### src/rtl/meissa_pe_acc_if.sv
// Operand, config and result bundle for one MEISSA processing element.
// The master side drives operands and control; the slave side is the PE.
interface meissa_pe_acc_if #(
    parameter int DATA_WIDTH = 8,
    parameter int ACC_WIDTH  = 2*DATA_WIDTH+8,
    parameter int CNT_WIDTH  = 8
);
    logic                  en;
    logic                  start;
    logic                  stop;
    logic                  cfg_signed;
    logic                  cfg_acc_en;
    logic [CNT_WIDTH-1:0]  cfg_acc_len;
    logic                  in_valid;
    logic [DATA_WIDTH-1:0] input_west;
    logic [DATA_WIDTH-1:0] input_north;
    logic [DATA_WIDTH-1:0] output_east;
    logic [DATA_WIDTH-1:0] output_south;
    logic                  valid_east;
    logic                  valid_south;
    logic [ACC_WIDTH-1:0]  cell_product;
    logic                  product_valid;
    logic                  busy;
    logic                  ovf;

    modport master (
        output en, start, stop, cfg_signed, cfg_acc_en, cfg_acc_len,
               in_valid, input_west, input_north,
        input  output_east, output_south, valid_east, valid_south,
               cell_product, product_valid, busy, ovf
    );

    modport slave (
        input  en, start, stop, cfg_signed, cfg_acc_en, cfg_acc_len,
               in_valid, input_west, input_north,
        output output_east, output_south, valid_east, valid_south,
               cell_product, product_valid, busy, ovf
    );
endinterface

### src/rtl/meissa_pe_acc.sv
// MEISSA processing element: forwards operands east/south and either emits
// each product (MULT) or sums a configurable number of products (ACC).
module meissa_pe_acc #(
    parameter int DATA_WIDTH = 8,
    parameter int ACC_WIDTH  = 2*DATA_WIDTH+8,
    parameter int CNT_WIDTH  = 8
) (
    input logic                clk,
    input logic                rst,
    meissa_pe_acc_if.slave     bus
);
    typedef enum logic [1:0] {IDLE, MULT, ACC} state_t;

    state_t                state;
    logic                  sgn;
    logic [CNT_WIDTH-1:0]  len_q;
    logic [CNT_WIDTH-1:0]  count;
    logic [ACC_WIDTH-1:0]  acc;

    logic        [2*DATA_WIDTH-1:0] prod_u;
    logic signed [2*DATA_WIDTH-1:0] prod_s;
    logic [ACC_WIDTH-1:0]  p_ext;
    logic [ACC_WIDTH:0]    sum_c;
    logic [ACC_WIDTH-1:0]  sum;
    logic                  add_ovf;
    logic [CNT_WIDTH-1:0]  len_eff;
    logic                  last;

    // Both products are formed at full width so the multiply never truncates.
    assign prod_u = {{DATA_WIDTH{1'b0}}, bus.input_west} * {{DATA_WIDTH{1'b0}}, bus.input_north};
    assign prod_s = $signed({{DATA_WIDTH{bus.input_west[DATA_WIDTH-1]}}, bus.input_west})
                  * $signed({{DATA_WIDTH{bus.input_north[DATA_WIDTH-1]}}, bus.input_north});
    assign p_ext  = sgn ? ACC_WIDTH'(prod_s) : ACC_WIDTH'(prod_u);

    assign sum_c   = {1'b0, acc} + {1'b0, p_ext};
    assign sum     = sum_c[ACC_WIDTH-1:0];
    assign add_ovf = sgn ? ((acc[ACC_WIDTH-1] == p_ext[ACC_WIDTH-1]) &&
                            (sum[ACC_WIDTH-1] != acc[ACC_WIDTH-1]))
                         : sum_c[ACC_WIDTH];

    assign len_eff = (len_q == '0) ? CNT_WIDTH'(1) : len_q;
    assign last    = (count == len_eff - CNT_WIDTH'(1));

    always_ff @(posedge clk) begin
        if (rst) begin
            state             <= IDLE;
            sgn               <= 1'b0;
            len_q             <= '0;
            count             <= '0;
            acc               <= '0;
            bus.output_east   <= '0;
            bus.output_south  <= '0;
            bus.valid_east    <= 1'b0;
            bus.valid_south   <= 1'b0;
            bus.cell_product  <= '0;
            bus.product_valid <= 1'b0;
            bus.busy          <= 1'b0;
            bus.ovf           <= 1'b0;
        end else if (bus.en) begin
            bus.valid_east    <= bus.in_valid;
            bus.valid_south   <= bus.in_valid;
            if (bus.in_valid) begin
                bus.output_east  <= bus.input_west;
                bus.output_south <= bus.input_north;
            end
            bus.product_valid <= 1'b0;
            case (state)
                IDLE: begin
                    if (bus.start) begin
                        sgn      <= bus.cfg_signed;
                        len_q    <= bus.cfg_acc_len;
                        bus.ovf  <= 1'b0;
                        acc      <= '0;
                        count    <= '0;
                        state    <= bus.cfg_acc_en ? ACC : MULT;
                        bus.busy <= 1'b1;
                    end
                end
                MULT: begin
                    if (bus.in_valid) begin
                        bus.cell_product  <= p_ext;
                        bus.product_valid <= 1'b1;
                    end
                    if (bus.stop) begin
                        state    <= IDLE;
                        bus.busy <= 1'b0;
                    end
                end
                ACC: begin
                    if (bus.in_valid && add_ovf) bus.ovf <= 1'b1;
                    if (bus.stop) begin
                        // Flush whatever partial group exists, including this beat.
                        if (bus.in_valid || count != '0) begin
                            bus.cell_product  <= bus.in_valid ? sum : acc;
                            bus.product_valid <= 1'b1;
                        end
                        acc      <= '0;
                        count    <= '0;
                        state    <= IDLE;
                        bus.busy <= 1'b0;
                    end else if (bus.in_valid) begin
                        if (last) begin
                            bus.cell_product  <= sum;
                            bus.product_valid <= 1'b1;
                            acc               <= '0;
                            count             <= '0;
                        end else begin
                            acc   <= sum;
                            count <= count + CNT_WIDTH'(1);
                        end
                    end
                end
                default: begin
                    state    <= IDLE;
                    bus.busy <= 1'b0;
                end
            endcase
        end
    end
endmodule

### src/flat_wrapper.sv
// flat-port wrapper written by rule: the top's interface ports become plain ports
module meissa_pe_acc_flat 
#(
    parameter int DATA_WIDTH = 8,
    parameter int ACC_WIDTH  = 2*DATA_WIDTH+8,
    parameter int CNT_WIDTH  = 8
)
  (clk, rst, bus_en, bus_start, bus_stop, bus_cfg_signed, bus_cfg_acc_en, bus_cfg_acc_len, bus_in_valid, bus_input_west, bus_input_north, bus_output_east, bus_output_south, bus_valid_east, bus_valid_south, bus_cell_product, bus_product_valid, bus_busy, bus_ovf);
  meissa_pe_acc_if #(.DATA_WIDTH(DATA_WIDTH), .ACC_WIDTH(ACC_WIDTH), .CNT_WIDTH(CNT_WIDTH)) bus_i ();
  input logic clk;
  input logic rst;
  input wire logic [$bits(bus_i.en)-1:0] bus_en;
  input wire logic [$bits(bus_i.start)-1:0] bus_start;
  input wire logic [$bits(bus_i.stop)-1:0] bus_stop;
  input wire logic [$bits(bus_i.cfg_signed)-1:0] bus_cfg_signed;
  input wire logic [$bits(bus_i.cfg_acc_en)-1:0] bus_cfg_acc_en;
  input wire logic [$bits(bus_i.cfg_acc_len)-1:0] bus_cfg_acc_len;
  input wire logic [$bits(bus_i.in_valid)-1:0] bus_in_valid;
  input wire logic [$bits(bus_i.input_west)-1:0] bus_input_west;
  input wire logic [$bits(bus_i.input_north)-1:0] bus_input_north;
  output wire logic [$bits(bus_i.output_east)-1:0] bus_output_east;
  output wire logic [$bits(bus_i.output_south)-1:0] bus_output_south;
  output wire logic [$bits(bus_i.valid_east)-1:0] bus_valid_east;
  output wire logic [$bits(bus_i.valid_south)-1:0] bus_valid_south;
  output wire logic [$bits(bus_i.cell_product)-1:0] bus_cell_product;
  output wire logic [$bits(bus_i.product_valid)-1:0] bus_product_valid;
  output wire logic [$bits(bus_i.busy)-1:0] bus_busy;
  output wire logic [$bits(bus_i.ovf)-1:0] bus_ovf;
  assign bus_i.en = bus_en;
  assign bus_i.start = bus_start;
  assign bus_i.stop = bus_stop;
  assign bus_i.cfg_signed = bus_cfg_signed;
  assign bus_i.cfg_acc_en = bus_cfg_acc_en;
  assign bus_i.cfg_acc_len = bus_cfg_acc_len;
  assign bus_i.in_valid = bus_in_valid;
  assign bus_i.input_west = bus_input_west;
  assign bus_i.input_north = bus_input_north;
  assign bus_output_east = bus_i.output_east;
  assign bus_output_south = bus_i.output_south;
  assign bus_valid_east = bus_i.valid_east;
  assign bus_valid_south = bus_i.valid_south;
  assign bus_cell_product = bus_i.cell_product;
  assign bus_product_valid = bus_i.product_valid;
  assign bus_busy = bus_i.busy;
  assign bus_ovf = bus_i.ovf;
  meissa_pe_acc #(.DATA_WIDTH(DATA_WIDTH), .ACC_WIDTH(ACC_WIDTH), .CNT_WIDTH(CNT_WIDTH)) u_core (.clk(clk), .rst(rst), .bus(bus_i));
endmodule
### config.mk
export PLATFORM = asap7
export DESIGN_NAME = meissa_pe_acc_flat
export DESIGN_NICKNAME = d
export VERILOG_FILES = /design/src/rtl/meissa_pe_acc_if.sv /design/src/rtl/meissa_pe_acc.sv /design/src/flat_wrapper.sv
export SDC_FILE = /design/constraint.sdc
export NUM_CORES = 1
export LEC_CHECK = 0
export ABC_AREA = 1
export BUFFER_PORTS_ARGS = -buffer_cell BUFx2_ASAP7_75t_R
export CORE_MARGIN = 1
export CORE_UTILIZATION = 41
export CORNER = TC
export CTS_BUF_LIST = BUFx16f_ASAP7_75t_R
export CTS_CLUSTER_DIAMETER = 50
export DETAILED_ROUTE_END_ITERATION = 16
export GPL_TIMING_DRIVEN = 0
export MAX_ROUTING_LAYER = M5
export SLEW_MARGIN = 25
export SYNTH_ARGS = -nofsm -noshare
export SYNTH_HDL_FRONTEND = slang
export SYNTH_SLANG_ARGS = --single-unit
### constraint.sdc
# times in ps, capacitances in fF
create_clock -name clk -period 1515 [get_ports clk]
set_input_delay 227.25 -clock clk [delete_from_list [all_inputs] [get_ports clk]]
set_output_delay 227.25 -clock clk [all_outputs]
set_load 1 [all_outputs]
==> metrics.cfg, run 1 <==
[grt]
overflow=0
grt_max_degree=16
grt_pass1_vias=9313
grt_pass1_wl_um=4670
grt_use_total=0.107

[timing]
finalMaxSlewViolations=0
period_minus_slack_ps=1127
hold_viol_final=0
fin_worst_skew_ps=4.94
period_share=0.744
setup_ws_ps=388
tightest_slew_ps=140
rsz0062_at_grt=no
maxSlewHeadroom=0.561
setup_violations=0
fmax_ghz=0.887
fin_tns_setup_ps=0

[cts]
clk_pin_slew_ps=13
cts_tree=built
clk_latency_ps=51
cts_max_level=3
cts.sinks=87
cts_resized=0
cts_root_buffer=BUFx16f
postCtsSetupBuffers=0
cts.path.max_buffers=2
cts_hold_buffers=0
numCtsBuffers=9

[synth]
netlist_instances=1267
synth-seq-cells=87
synth-xor-area-share=0.135
synth-simple-area-share=0.254
ys_async_sr_fraction=0
synth_flop_cell=DFFHQNx1
synth.distinct_cells=45
synthTopCellsByCount=INVx1, AND2x2, XOR2x2
syn-num-nets=1360
synthAdderAreaFrac=0.104
synth_most_common_cell=INVx1
netlist.area_leader.share=0.173
synth_compound_area_frac=0.237
yosys.area.top_type=DFFHQNx1
yosysWarnings=1
synth_comb_area_leader=simple AND/OR/NAND/NOR gates
syn_area_sq_um=147
syn_avg_cell_area_sq_um=0.116
ys_seq_area_frac=0.173
synthTopCellsByArea=DFFHQNx1, XOR2x2, FAx1, AND2x2, INVx1

[finish]
fill_cells=1834
syn2layout_area_growth_pct=8.81
regArea_sq_um=25.4
multi_input_area_sq_um=107
nets=1440
drive_gt1_frac=0.363
diodes=0
fin_area_sq_um=160

[status]
outcome=finished clean

[drt]
viasPerCell=6.65
vias=9906
drt_iter0_markers=172
ant_nets=0
drc_errors=0
drt_pass1_iterations=4
routedWlPerCell_um=1.92
routed_wl_um=2860

[setup_path]
crit_arrival_ps=1161
end_kind=flip-flop
path_max_fanout=10
cp-startpoint=bus_input_north[3]
cp-start-kind=input port
critPathKind=in -> reg
reg2reg_from=u_core.acc[0]
rr_worst_depth=27
cp.required_ps=1549
worstReg2RegEnd=u_core.acc[20]
r2r_slack_ps=830

[place]
hpwl_um=2420
io_buffers=69
globalplace.congestion=0.621
dp_worst_setup_slack_ps=332
placed_area_sq_um=156

[hold_path]
worst_hold_path_type=reg -> reg
min_from=u_core.bus.ovf
hold_depth=1
hold_end=u_core.bus.ovf

[power]
switching_share=0.447
seqPwrFrac=0.165
comb_power_share=0.662
p_sw_uw=202
leakagePower_uw=0.136
intPower_uw=250
design_power_total_uw=453
powerDensity_nw_per_um2=2830
p_clk_frac=0.173
peakVddDrop_mv=1.22

[floorplanning]
rows=69
die_width_um=20.9
die_h_um=20.9
core-area_sq_um=351
pin_count=77
initial_core_util=0.418
die_area_sq_um=438

[flow_run]
drv_cap=0

## power by group through the flow
stage	Sequential (uW)	Combinational [uW]	Clock (uW)
6_report	74.5	300	78.5
3_5_place_dp	76.3	302	0
5_1_grt	74.6	317	81.7
2_1_floorplan	76.0	274	0
4_1_cts	74.6	302	79.4
3_3_place_gp	76.3	299	0
## metal layers
layer | vias up | wire [um] | track usage
M1 | 4061 | - | -
M6 | 0 | 0 | -
M4 | 44 | 148 | 0.0154
M3 | 316 | 1360 | 0.160
M7 | - | 0 | -
M2 | 5485 | 1310 | 0.209
M5 | 0 | 40 | 0.0126
## cell usage in the layout (no fill, tap or decap), types with 4 or more instances in the layout
master    Yosys  routed
AND2x2      112     112
AND3x1       20      20
AO21x1       60      60
AO221x1       6       6
AO22x1       14      14
AO32x1        6       6
AOI211x1      8       8
AOI21x1      73      73
AOI221x1      4       4
BUFx16f       0      10
BUFx2        42     111
DFFHQNx1     87      87
FAx1         61      61
INVx1       220     220
MAJx2        22      22
NAND2x1     106     106
NAND2x2       6       6
NAND3x1      17      17
NOR2x1       82      82
NOR2x2        5       5
NOR3x1       11      11
OA211x2      25      25
OA21x2       50      50
OAI21x1      58      58
OR2x2         9       9
OR3x1        13      13
XNOR2x2       9       9
XOR2x1        4       4
XOR2x2      110     110
## stage by stage
step	cells	hold WS, ps	util
after detailed placement	1474	54.3	0.444
after global placement	1474	54.1	0.444
after floorplan	1267	51.5	-
final	1489	54.7	0.455
after global routing	1489	57.2	0.455
after CTS	1489	55.1	0.455
## worst max path at each step
stage	to	slack (ps)
floorplan	u_core.acc[18]	471
global placement	u_core.bus.ovf	336
detailed placement	u_core.bus.ovf	332
CTS	u_core.bus.ovf	391
global route	u_core.bus.ovf	334
finish	u_core.acc[20]	388
## state kept, by name, summed over array words and instances (netlist names)
name	cells
u_core.sgn	1
u_core.bus.output_south	8
u_core.state	2
u_core.bus.valid_east	1
u_core.bus.output_east	8
u_core.bus.busy	1
u_core.bus.product_valid	1
u_core.bus.cell_product	24
u_core.count	8
u_core.len_q	8
u_core.bus.ovf	1
u_core.acc	24
## cells by family after synthesis
logic type	Yosys count
AOI/OAI and AO/OA	309
xor gates and xnor gates	123
adders and majority gates	83
buffers and inverters	274
DFF	87
and+or+nand+nor	391
## worst max-delay path: stages
cell	delay, ps
BUFx2	18
BUFx2	39
AND2x2	35
FAx1	114
XOR2x2	58
FAx1	64
FAx1	46
FAx1	27
INVx1	22
FAx1	112
FAx1	50
INVx1	27
FAx1	35
INVx1	17
MAJx2	32
OAI21x1	19
AOI21x1	14
AOI21x1	19
NAND2x1	13
AOI21x1	19
OAI21x1	19
AOI21x1	23
AOI21x1	22
XOR2x2	42
AO21x1	19
AND2x2	19
## cell type report
type	instances	area share
buffer	50	0.0261
clock buffer	10	0.0201
clock inverter	5	0.00420
inverter	224	0.0622
multi-input combinational	906	0.672
sequential	87	0.159
tap	138	0.0252
timing repair buffer	69	0.0315
No activity file was read; power rests on OpenSTA's default activity.
==> run 2: changes to the inputs <==
==> constraint.sdc (replaced) <==
# times in ps, capacitances in fF
create_clock -name clk -period 910 [get_ports clk]
set_input_delay 136.5 -clock clk [delete_from_list [all_inputs] [get_ports clk]]
set_output_delay 136.5 -clock clk [all_outputs]
set_load 1 [all_outputs]
==> run 2 against run 1 <==
  * Non-clock buffer count up 54
  * Setup slack worse by 360 ps
  * Via count is 2.8% higher
  * Utilization up 1.9 points
  * First-iteration DRC count down 4.7%
  * Total power increased by 77%
  * Clock skew up 0.75 ps
  * Sequential share of layout area down 0.64 points
  * Final cell count grew 3.6%
  * Global-route usage up 0.11 points
  * Clock power up 66%
==> metrics.cfg, run 2 (synthesized netlist as in run 1, its figures left out) <==
[cts]
clk_pin_slew_ps=12
cts_hold_buffers=0
cts_root_buffer=BUFx16f
cts_tree=built
cts.sinks=87
numCtsBuffers=9
cts_max_level=3
clk_latency_ps=51
cts.path.max_buffers=2

[drt]
vias=10200
viasPerCell=6.60
drc_errors=0
drt_iter0_markers=164
m3_length_um=1450
wl_m4_um=157
ant_nets=0
routed_wl_um=2940
routedWlPerCell_um=1.91
drt_pass1_iterations=4
m2_length_um=1290

[place]
dp_worst_setup_slack_ps=-144
hpwl_um=2430
io_buffers=69
globalplace.congestion=0.627

[grt]
grt_max_degree=16
grt_pass1_wl_um=4680
grt_pass1_vias=9389
overflow=0
grt_use_total=0.108

[setup_path]
crit_arrival_ps=918
end_kind=flip-flop
cp.required_ps=942
slowest_delay_ps=55
path_max_fanout=5
crit_slowest_cell=FAx1
cp-start-kind=input port
critPathKind=in -> reg

[floorplanning]
initial_core_util=0.418
pin_count=77
die_area_sq_um=438
rows=69
core-area_sq_um=351
die_h_um=20.9
die_width_um=20.9

[finish]
final_util=0.474
fill_cells=1906
diodes=0
top_regs=u_core.acc: 24 flops, u_core.bus.cell_product: 24 flops
drive_gt1_frac=0.394
regArea_sq_um=25.4
final_cell_mix=INVx1, XOR2x2, AND2x2
final_common_cell=INVx1
syn2layout_area_growth_pct=13.4
multi_input_area_sq_um=108
nets=1494

[timing]
fin_worst_skew_ps=5.70
period_minus_slack_ps=886
tightest_slew_ps=113
hold_viol_final=0
period_share=0.973
finalMaxSlewViolations=0
fin_hold_ws_ps=54.6
fin_tns_setup_ps=0
setup_violations=0
setup_ws_ps=24.2
maxSlewHeadroom=0.648
fmax_ghz=1.13

[hold_path]
worst_hold_path_type=reg -> reg

[power]
powerDensity_nw_per_um2=4820
peakVddDrop_mv=2.39
design_power_total_uw=802
leakagePower_uw=0.146

[status]
outcome=finished clean

[flow_run]
drv_cap=0

[run 2: cell count changes in the layout (fill, tap and decap cells not counted), moves of 6 or more]
cell,change
BUFx2,-13
AND2x2,-6
BUFx6f,+6
AND2x4,+6
BUFx3,+57
[run 2: area by class of cell]
type                            instances  area share
Tap cell                              138      0.0242
Buffer                                 48      0.0295
Inverter                              224      0.0602
Clock inverter                          5     0.00412
Multi-Input combinational cell        906       0.649
Clock buffer                           10      0.0193
Timing Repair Buffer                  125      0.0615
Sequential cell                        87       0.152
[run 2: worst max-delay path, delay by kind of cell]
family	cells	cell delay, ps
AOI/OAI and AO/OA	12	255
buffers and inverters	9	161
xor gates and xnor gates	4	138
and+or+nand+nor	6	127
adders and majority gates	2	90
[run 2: timing repair]
action	4_1_cts	5_1_grt
gates resized for setup	4	16
endpoints found under the setup margin	21	14
setup buffers	22	32
hold endpoints to repair	0	0
pin swaps	23	54
gates cloned	1	1
[run 2: power by group]
group	switching (uW)	leakage, uW	total (uW)	internal (uW)
clock	52.1	0.00568	130	78.4
combinational	291	0.122	547	256
sequential	3.35	0.0193	124	121
[run 2: final timing paths]
kind | slack (ps) | end | from | cells after the start
max | 24 | u_core.acc[21] | bus_input_north[3] | 33
min | 55 | u_core.bus.ovf | u_core.bus.ovf | 1
max reg2reg | 242 | u_core.acc[21] | u_core.acc[0] | 28
min reg2reg | 55 | u_core.bus.ovf | u_core.bus.ovf | 1
[run 2: per-layer routing]
metal	track usage	share of wire
M4	0.0158	0.053
M6	-	0
M2	0.205	0.44
M3	0.166	0.49
M7	-	0
M5	0.0142	0.016
[run 2: metrics by stage]
stage	instances	area (sq um)
floorplan	1267	148
global placement	1474	157
detailed placement	1474	157
CTS	1510	163
global route	1543	166
finish	1543	166
==> run 3: changes to the inputs <==
--- a/config.mk
+++ b/config.mk
@@ -8,7 +8,7 @@
 export ABC_AREA = 1
 export BUFFER_PORTS_ARGS = -buffer_cell BUFx2_ASAP7_75t_R
 export CORE_MARGIN = 1
-export CORE_UTILIZATION = 41
+export CORE_UTILIZATION = 30
 export CORNER = TC
 export CTS_BUF_LIST = BUFx16f_ASAP7_75t_R
 export CTS_CLUSTER_DIAMETER = 50
==> run 3 against run 2 <==
  * Register-to-register slack improved by 4 ps
  * Clock-buffer cell count rose by 1
  * Die area rose by 33%
  * Fmax rose by 0.18%
  * Sequential power barely moved
  * Worst hold slack got worse by 0.59 ps
  * Critical endpoint unchanged
  * Largest cell class unchanged
  * Largest power group unchanged
==> metrics.cfg, run 3 (synthesized netlist as in run 1, its figures left out) <==
[timing]
period_minus_slack_ps=884
fin_tns_setup_ps=0
period_share=0.972
fin_worst_skew_ps=5.19
tightest_slew_ps=116
finalMaxSlewViolations=0
hold_viol_final=0
setup_violations=0
maxSlewHeadroom=0.637
fmax_ghz=1.13
setup_ws_ps=25.7

[hold_path]
worst_hold_path_type=reg -> reg
min_from=u_core.bus.ovf
hold_depth=1
hold_end=u_core.bus.ovf

[setup_path]
slowest_delay_ps=52
cp-startpoint=bus_input_north[3]
path_buf_inv=6
path_max_fanout=8
end_kind=flip-flop
cp.required_ps=943
crit_arrival_ps=917
cp-start-kind=input port
r2r_slack_ps=246
reg2reg_from=u_core.acc[0]
critPathTopFamily=compound AO/OA/AOI/OAI gates
rr_worst_depth=27
crit_slowest_cell=FAx1
critPathKind=in -> reg
worstReg2RegEnd=u_core.acc[20]

[drt]
vias=10400
routedWlPerCell_um=1.98
ant_nets=0
viasPerCell=6.59
routed_wl_um=3120
drt_iter0_markers=157
drc_errors=0
drt_pass1_iterations=4

[floorplanning]
die_area_sq_um=582
initial_core_util=0.304
die_h_um=24.1
pin_count=77
die_width_um=24.1
core-area_sq_um=483
rows=81

[finish]
final_cell_mix=INVx1, XOR2x2, AND2x2
nets=1499
final_common_cell=INVx1
diodes=0
drive_gt1_frac=0.397
top_regs=u_core.acc: 24 flops, u_core.bus.cell_product: 24 flops
fill_cells=2301
instances_no_fill=1573
syn2layout_area_growth_pct=15.0

[cts]
cts_root_buffer=BUFx16f
cts_hold_buffers=0
cts.sinks=87
cts_tree=built
clk_latency_ps=51
cts.path.max_buffers=2
numCtsBuffers=9
clk_pin_slew_ps=13
cts_max_level=3

[grt]
grt_max_degree=18
overflow=0
grt_use_total=0.0832
grt_pass1_wl_um=4870
grt_pass1_vias=9588

[flow_run]
drv_cap=0

[place]
dp_cells=1498
globalplace.congestion=0.617
dp_worst_setup_slack_ps=-145
io_buffers=69
hpwl_um=2550

[status]
outcome=finished clean

[power]
powerDensity_nw_per_um2=4880
peakVddDrop_mv=2.03
leakagePower_uw=0.148

-- run 3: cell types whose count changed in the layout (fill, tap and decap cells not counted), sizes merged --
cell / previous run / this run
CKINVDC: 1 / 3
INV: 228 / 226
BUF: 183 / 189
-- run 3: timing repair --
item,in CTS,in global routing
cloned,0,3
setup buffers,20,38
pin swaps,20,49
resized for setup,3,23
setup endpoints to repair,21,16
-- run 3: report_power, final --
group / switching [uW] / leakage, uW / internal (uW)
registers: 3.31 / 0.0193 / 120
clock network: 57.5 / 0.00640 / 87.2
logic: 294 / 0.122 / 261
-- run 3: worst reg2reg max path: cells and delay by family (launching register included) --
family / cells / stage delay (ps)
xor+xnor: 1 / 44
simple gates: 3 / 74
fa+ha+maj: 8 / 199
compound gates: 8 / 157
buf+inv: 7 / 130
flops: 1 / 48
-- run 3: worst max path at each step --
stage | cells past startpoint | to
3_5_place_dp | 28 | u_core.bus.ovf
2_1_floorplan | 26 | u_core.acc[18]
5_1_grt | 29 | u_core.bus.ovf
3_3_place_gp | 28 | u_core.bus.ovf
6_report | 31 | u_core.acc[21]
4_1_cts | 33 | u_core.acc[21]
-- run 3: final cells by class --
cell class	count	area, sq um	area share
plain buffers	48	4.94	0.0293
inverters	224	10.0	0.0594
clock inverters	5	1.24	0.00734
repair buffers	130	11.0	0.0651
well taps	162	4.72	0.0280
multi-input cells	906	108	0.640
clock buffers	11	3.53	0.0209
flip-flops and latches	87	25.4	0.150
-- run 3: routing by layer --
| metal | share of wire | track usage | wire length, um | up-vias |
|---|---|---|---|---|
| M1 | - | - | - | 4177 |
| M2 | 0.43 | 0.160 | 1350 | 5742 |
| M3 | 0.48 | 0.124 | 1500 | 404 |
| M4 | 0.066 | 0.0155 | 207 | 50 |
| M5 | 0.020 | 0.0114 | 61 | 0 |
| M6 | 0 | - | 0 | 0 |
| M7 | 0 | - | 0 | - |
-- run 3: per-stage QoR --
| stage | instance area, sq um | power [uW] | hold WS [ps] | utilization |
|---|---|---|---|---|
| 2_1_floorplan | 148 | 584 | 51.5 | - |
| 3_3_place_gp | 158 | 626 | 53.7 | 0.327 |
| 3_5_place_dp | 158 | 631 | 54.6 | 0.327 |
| 4_1_cts | 164 | 797 | 54.6 | 0.340 |
| 5_1_grt | 169 | 859 | 56.8 | 0.349 |
| 6_report | 169 | 824 | 54.0 | 0.349 |
